<file path="config.mk">
export PLATFORM = ihp-sg13g2
export DESIGN_NAME = mem_access_stage
export DESIGN_NICKNAME = d
export VERILOG_FILES = /design/src/rtl/mem_access_stage.sv
export SDC_FILE = /design/constraint.sdc
export NUM_CORES = 1
export LEC_CHECK = 0
export BUFFER_PORTS_ARGS = -buffer_cell sg13g2_buf_2
export CAP_MARGIN = 30
export CORE_ASPECT_RATIO = 0.9
export CORE_MARGIN = 20
export CORE_UTILIZATION = 50
export DETAILED_ROUTE_END_ITERATION = 10
export PLACE_DENSITY_LB_ADDON = 0.05
export SYNTH_ARGS = -nofsm -noshare
export SYNTH_HDL_FRONTEND = slang
export SYNTH_SLANG_ARGS = --single-unit
</file>
<file path="constraint.sdc">
create_clock -name clk -period 1.1 [get_ports clk]
set_input_delay 0.055 -clock clk [delete_from_list [all_inputs] [get_ports clk]]
set_output_delay 0.055 -clock clk [all_outputs]
set_load 0.01 [all_outputs]
</file>
<file path="src/rtl/mem_access_stage.sv">
// mem_access_stage: memory-access pipeline stage.
// Issues data-memory requests for loads and stores, steers store data and
// byte enables, extracts and extends load data, and latches results for WB.
// Optional feature: define MEM_MISALIGN_TRAP_EN to block misaligned accesses
// and report them through the latched misalign_o flag.
//
// state  | meaning
// IDLE   | no access outstanding; zero-wait accesses complete here
// WAIT   | request issued, waiting for dmem_ack_i
// HOLD   | acked but WB latch not advancing; read data parked in buffer
module mem_access_stage #(
    parameter int DATA_W = 32,
    parameter int ADDR_W = 5
) (
    input  logic                  clk,
    input  logic                  reset,
    input  logic                  rf_we_i,
    input  logic                  mem_we_i,
    input  logic                  mem2rf_i,
    input  logic [1:0]            mem_size_i,
    input  logic                  mem_unsigned_i,
    input  logic [DATA_W-1:0]     mem_wdata_i,
    input  logic [ADDR_W-1:0]     rf_waddr_i,
    input  logic [DATA_W-1:0]     alu_result_i,
    input  logic                  latch_en,
    input  logic                  latch_clear,
    output logic                  dmem_req_o,
    output logic                  dmem_we_o,
    output logic [DATA_W-1:0]     dmem_addr_o,
    output logic [DATA_W-1:0]     dmem_wdata_o,
    output logic [DATA_W/8-1:0]   dmem_be_o,
    input  logic                  dmem_ack_i,
    input  logic [DATA_W-1:0]     dmem_rdata_i,
    output logic                  rf_we_o,
    output logic [ADDR_W-1:0]     rf_waddr_o,
    output logic                  mem2rf_o,
    output logic [DATA_W-1:0]     alu_result_o,
    output logic [DATA_W-1:0]     mem_rdata_o,
`ifdef MEM_MISALIGN_TRAP_EN
    output logic                  misalign_o,
`endif
    output logic [DATA_W-1:0]     rf_data_o,
    output logic [ADDR_W-1:0]     rf_dst_o,
    output logic                  rf_we_hu_o,
    output logic                  stall_o
);

    localparam int BE_W  = DATA_W / 8;
    localparam int OFF_W = $clog2(BE_W);

    typedef enum logic [1:0] {S_IDLE, S_WAIT, S_HOLD} state_t;

    state_t              state_q, state_d;
    logic [OFF_W-1:0]    offset;
    logic [1:0]          size_eff;
    logic [BE_W-1:0]     be_mask;
    logic [DATA_W-1:0]   wdata_rep;
    logic [DATA_W-1:0]   rd_shift;
    logic [DATA_W-1:0]   rd_top;
    logic [DATA_W-1:0]   load_ext;
    logic [6:0]          ext_sh;
    logic                blocked;
    logic                access;
    logic                in_hold;

    logic [DATA_W-1:0]   buf_q, buf_d;
    logic                rf_we_q, rf_we_d;
    logic [ADDR_W-1:0]   rf_waddr_q, rf_waddr_d;
    logic                mem2rf_q, mem2rf_d;
    logic [DATA_W-1:0]   alu_result_q, alu_result_d;
    logic [DATA_W-1:0]   mem_rdata_q, mem_rdata_d;

    assign offset   = alu_result_i[OFF_W-1:0];
    // A 32-bit datapath has no dword lanes, so dword degrades to word.
    assign size_eff = (DATA_W == 32 && mem_size_i == 2'b11) ? 2'b10 : mem_size_i;

`ifdef MEM_MISALIGN_TRAP_EN
    logic [3:0] size_bytes;
    logic       misalign_q, misalign_d;
    assign size_bytes = 4'd1 << size_eff;
    assign blocked    = (mem_we_i | mem2rf_i) &&
                        ((offset & OFF_W'(size_bytes - 4'd1)) != '0);
`else
    assign blocked = 1'b0;
`endif

    assign access  = (mem_we_i | mem2rf_i) & ~blocked;
    assign in_hold = (state_q == S_HOLD);

    // Reset gates the request combinationally so it drops without a clock.
    assign dmem_req_o   = reset & access & ~in_hold;
    assign stall_o      = dmem_req_o & ~dmem_ack_i;
    assign dmem_we_o    = dmem_req_o & mem_we_i;
    assign dmem_addr_o  = {alu_result_i[DATA_W-1:OFF_W], {OFF_W{1'b0}}};
    // Lanes shifted past the top of the word are simply dropped.
    assign dmem_be_o    = be_mask << offset;
    assign dmem_wdata_o = wdata_rep;

    assign rf_data_o  = alu_result_i;
    assign rf_dst_o   = rf_waddr_i;
    assign rf_we_hu_o = rf_we_i;

    // Byte-enable mask for the access size, before lane shifting.
    always_comb begin
        case (size_eff)
            2'b00:   be_mask = BE_W'(8'h01);
            2'b01:   be_mask = BE_W'(8'h03);
            2'b10:   be_mask = BE_W'(8'h0F);
            default: be_mask = BE_W'(8'hFF);
        endcase
    end

    // Replicate store data across every lane of its size.
    always_comb begin
        case (size_eff)
            2'b00:   wdata_rep = {BE_W{mem_wdata_i[7:0]}};
            2'b01:   wdata_rep = {(BE_W/2){mem_wdata_i[15:0]}};
            2'b10:   wdata_rep = {(BE_W/4){mem_wdata_i[31:0]}};
            default: wdata_rep = mem_wdata_i;
        endcase
    end

    assign rd_shift = dmem_rdata_i >> {offset, 3'b000};
    assign ext_sh   = 7'(DATA_W) - (7'd8 << size_eff);

    // Truncate to size by shifting to the top, then shift back to extend.
    always_comb begin
        rd_top = rd_shift << ext_sh;
        if (mem_unsigned_i) begin
            load_ext = rd_top >> ext_sh;
        end else begin
            load_ext = $signed(rd_top) >>> ext_sh;
        end
    end

    // Next-state logic; latch_clear deliberately has no effect here.
    always_comb begin
        state_d = state_q;
        case (state_q)
            S_IDLE: begin
                if (access && dmem_ack_i && !latch_en) begin
                    state_d = S_HOLD;
                end else if (access && !dmem_ack_i) begin
                    state_d = S_WAIT;
                end
            end
            S_WAIT: begin
                if (access && dmem_ack_i) begin
                    state_d = latch_en ? S_IDLE : S_HOLD;
                end else if (!access) begin
                    state_d = S_IDLE;
                end
            end
            S_HOLD: begin
                if (latch_en) begin
                    state_d = S_IDLE;
                end
            end
            default: state_d = S_IDLE;
        endcase
    end

    // Buffer and output-latch next values.
    always_comb begin
        buf_d        = buf_q;
        rf_we_d      = rf_we_q;
        rf_waddr_d   = rf_waddr_q;
        mem2rf_d     = mem2rf_q;
        alu_result_d = alu_result_q;
        mem_rdata_d  = mem_rdata_q;
        if (!in_hold && state_d == S_HOLD) begin
            buf_d = load_ext;
        end
        if (latch_clear) begin
            rf_we_d      = 1'b0;
            rf_waddr_d   = '0;
            mem2rf_d     = 1'b0;
            alu_result_d = '0;
            mem_rdata_d  = '0;
        end else if (latch_en) begin
            rf_we_d      = rf_we_i;
            rf_waddr_d   = rf_waddr_i;
            mem2rf_d     = mem2rf_i;
            alu_result_d = alu_result_i;
            mem_rdata_d  = in_hold ? buf_q : load_ext;
        end
    end

`ifdef MEM_MISALIGN_TRAP_EN
    // Misalign flag travels with the rest of the WB latch.
    always_comb begin
        misalign_d = misalign_q;
        if (latch_clear) begin
            misalign_d = 1'b0;
        end else if (latch_en) begin
            misalign_d = blocked;
        end
    end

    // Misalign flag register.
    always_ff @(posedge clk or negedge reset) begin
        if (!reset) begin
            misalign_q <= 1'b0;
        end else begin
            misalign_q <= misalign_d;
        end
    end

    assign misalign_o = misalign_q;
`endif

    // State, buffer and WB latch registers.
    always_ff @(posedge clk or negedge reset) begin
        if (!reset) begin
            state_q      <= S_IDLE;
            buf_q        <= '0;
            rf_we_q      <= 1'b0;
            rf_waddr_q   <= '0;
            mem2rf_q     <= 1'b0;
            alu_result_q <= '0;
            mem_rdata_q  <= '0;
        end else begin
            state_q      <= state_d;
            buf_q        <= buf_d;
            rf_we_q      <= rf_we_d;
            rf_waddr_q   <= rf_waddr_d;
            mem2rf_q     <= mem2rf_d;
            alu_result_q <= alu_result_d;
            mem_rdata_q  <= mem_rdata_d;
        end
    end

    assign rf_we_o      = rf_we_q;
    assign rf_waddr_o   = rf_waddr_q;
    assign mem2rf_o     = mem2rf_q;
    assign alu_result_o = alu_result_q;
    assign mem_rdata_o  = mem_rdata_q;

endmodule

</file>
==> impl_metrics.py <==
metrics = {
    "sta": {
        "fanout_violations": 1,
        "slew_violations": 0,
        "timing.fmax_mhz": 935,
        "tns_ps": 0,
        "period_share_pct": 97.2,
        "setup_viol": 0,
        "maxSlewHeadroom_pct": 90.5,
        "layout_min_cycle_time_ps": 1070,
        "hold_violations": 0,
        "fin_skew_ps": 3.94,
        "worstMarginPinSlew_ps": 239,
        "whs_ps": 16.8,
    },
    "synthesis": {
        "synth_cells": 697,
        "seq_area_frac_synth_pct": 46.7,
        "netlist_area_um2": 11000,
        "yosysWarnings": 1,
        "dominantRegCellSynth": "dfrbpq_1",
        "synth_cell_types": 29,
        "syn_area_per_cell_um2": 15.8,
        "synth-seq-cells": 105,
    },
    "floorplan": {
        "die-area_um2": 35500,
        "fp-row-count": 36,
        "fp.dieH_um": 181,
        "ios": 292,
        "initial_utilization_pct": 51.8,
        "taps": 0,
        "core_area_um2": 21200,
        "die_w_um": 196,
    },
    "worst_setup_path": {
        "startpoint_type": "input port",
        "endpoint_kind": "register",
        "r2r-start": "state_q[1]",
        "setup.worst_path.class": "in -> reg",
        "crit_fanout": 8,
        "cp.required_ps": 1260,
        "arrival_ps": 1230,
        "cp_top_family": "buffers and inverters",
        "cp_cell_sequence": "dlygate4sd3_1 > buf_4 > buf_1 > buf_2 > buf_4 > buf_1 > nand2_1 > a21oi_1",
        "slowest_delay_ps": 380,
        "crit_start": "latch_en",
        "critPathSlowestCell": "dlygate4sd3_1",
        "worstPathBufferInverterCount": 6,
    },
    "global_route": {
        "grt_overflow_total": 0,
        "grt_max_degree": 17,
        "grt_pass1_wl_um": 48300,
        "grt_pass1_vias": 6464,
        "antenna_found_initial": 0,
        "track_usage_pct": 11.9,
    },
    "layout": {
        "n_antenna_cell": 0,
        "layout-drive-gt1-share_pct": 34.3,
        "area_delta_synth_final_pct": 37.0,
        "final_common_cell": "buf_2",
        "instances_no_fill": 1039,
        "mostFrequentLayoutCells": "buf_2 (317), nand2_1 (113), dfrbpq_1 (105)",
        "nNetsFinal": 1146,
        "fin_area_um2": 15100,
    },
    "clocking": {
        "htreeDepth": 4,
        "cts_tree": "built",
        "numCtsBuffers": 17,
        "clkSinkCount": 105,
        "path_clk_slew_ps": 30,
        "clk-insertion-delay-late_ps": 300,
        "cts_root_buf": "buf_8",
        "max-clock-path-buffers": 2,
    },
    "detailed_routing": {
        "ant_nets": 0,
        "drt_iter0_drc": 335,
        "wl_metal4_um": 680,
        "vias": 6221,
        "drc_errors": 0,
        "vias_per_cell": 5.99,
        "first_pass_iters": 4,
        "metal2_length_um": 17600,
        "wl_per_cell_um": 31.1,
        "finalWirelength_um": 32300,
        "metal3_wirelength_um": 14000,
    },
    "placed_design": {
        "hpwl_um": 25600,
        "port_buffers": 289,
        "gp_congestion": 0.632,
        "dpl_cell_area_um2": 13600,
        "placedCellCount": 975,
    },
    "run": {
        "drv_cap": 0,
    },
    "run_status": {
        "violations": "max-fanout violations",
        "status": "complete, but fails checks",
    },
    "pwr": {
        "p_per_area_nw_per_um2": 720,
        "power.static_leakage_nw": 504,
        "ir_drop_mv": 11.2,
        "p_total_mw": 10.9,
    },
    "min_path": {
        "holdCritStartpoint": "dmem_rdata_i[28]",
        "worstHoldPathType": "in -> reg",
    },
}
## worst min-delay path, cell delays in order
cell	delay (ps)
buf_2	90
a21oi_1	70
a22oi_1	50
## final cells by class
class / instances / area, um^2
clock buffers: 17 / 749
clock inverters: 7 / 38.1
fillers: 995 / 6150
inverters: 23 / 127
multi-input cells: 428 / 4560
flip-flops and latches: 105 / 5140
tie cells: 2 / 14.5
repair buffers: 457 / 4440
## synthesized netlist by cell type (2+ instances only)
| cell type | instances | area (um^2) |
|---|---|---|
| inv_1 | 23 | 125 |
| buf_2 | 16 | 145 |
| mux2_1 | 59 | 1070 |
| nand2_1 | 113 | 820 |
| nor2b_1 | 10 | 90.7 |
| nor2_1 | 11 | 79.8 |
| buf_1 | 116 | 842 |
| a21o_1 | 3 | 38.1 |
| a21oi_1 | 87 | 789 |
| a22oi_1 | 26 | 282 |
| a221oi_1 | 40 | 581 |
| nand2b_1 | 4 | 36.3 |
| dfrbpq_1 | 105 | 5140 |
| and2_1 | 6 | 54.4 |
| or4_1 | 6 | 87.1 |
| o21ai_1 | 48 | 435 |
| buf_4 | 5 | 72.6 |
| buf_16 | 2 | 90.7 |
| nor3_1 | 5 | 45.4 |
| or3_1 | 3 | 38.1 |
## sequential cells by signal (all words and copies together), names as in the netlist
register and flops:
rf_we_o 1, alu_result_o 32, state_q 2, buf_q 32, mem2rf_o 1, mem_rdata_o 32, rf_waddr_o 5
## routing by layer
metal / GRT usage [%] / vias to the layer above / share of wire [%]
Metal5: 0 / - / 0.12
Metal4: 0.0372 / 3 / 2.1
Metal3: 18.3 / 140 / 43
Metal2: 30.4 / 2956 / 55
Metal1: - / 3122 / -
## path summary, 6_finish.rpt
path                                    endpoint  slack [ps]  cells after the start
worst min-delay path                   buf_q[28]          20                      3
min in group asynchronous        alu_result_o[1]          60                      1
worst max register to register         buf_q[11]          80                      4
worst min register to register  alu_result_o[20]         300                      2
max in group asynchronous       alu_result_o[26]         530                      3
worst max-delay path               rf_waddr_o[3]          30                      8
## metrics by stage
| step | worst slack [ps] | util, % |
|---|---|---|
| 2_1_floorplan | 134 | - |
| 3_3_place_gp | 6.99 | 64.1 |
| 3_5_place_dp | -40.1 | 64.1 |
| 4_1_cts | 2.46 | 70.8 |
| 5_1_grt | -3.90 | 71.0 |
| 6_report | 30.9 | 71.0 |
## cells by family after synthesis
logic type	Yosys count	share of synthesized area, %
AND/OR/NAND/NOR	163	11.9
AO/OA/AOI/OAI	205	19.4
multiplexers	60	10.1
buffers and inverters	163	11.8
other	1	0.0659
flip-flops	105	46.7
## repair_timing
action                                  in CTS  in global routing
pin swaps                                    0                  1
resized for setup                            0                 14
hold endpoints to repair                    39                  0
setup buffers                                1                  0
hold buffers                                39                  0
endpoints found under the setup margin       3                 50
## power breakdown
part / internal, mW / total, mW / switching [mW]
Sequential: 5.70 / 5.87 / 0.170
Clock: 2.19 / 3.30 / 1.10
Combinational: 0.829 / 1.68 / 0.853
Power figures use the tool's default switching activity.
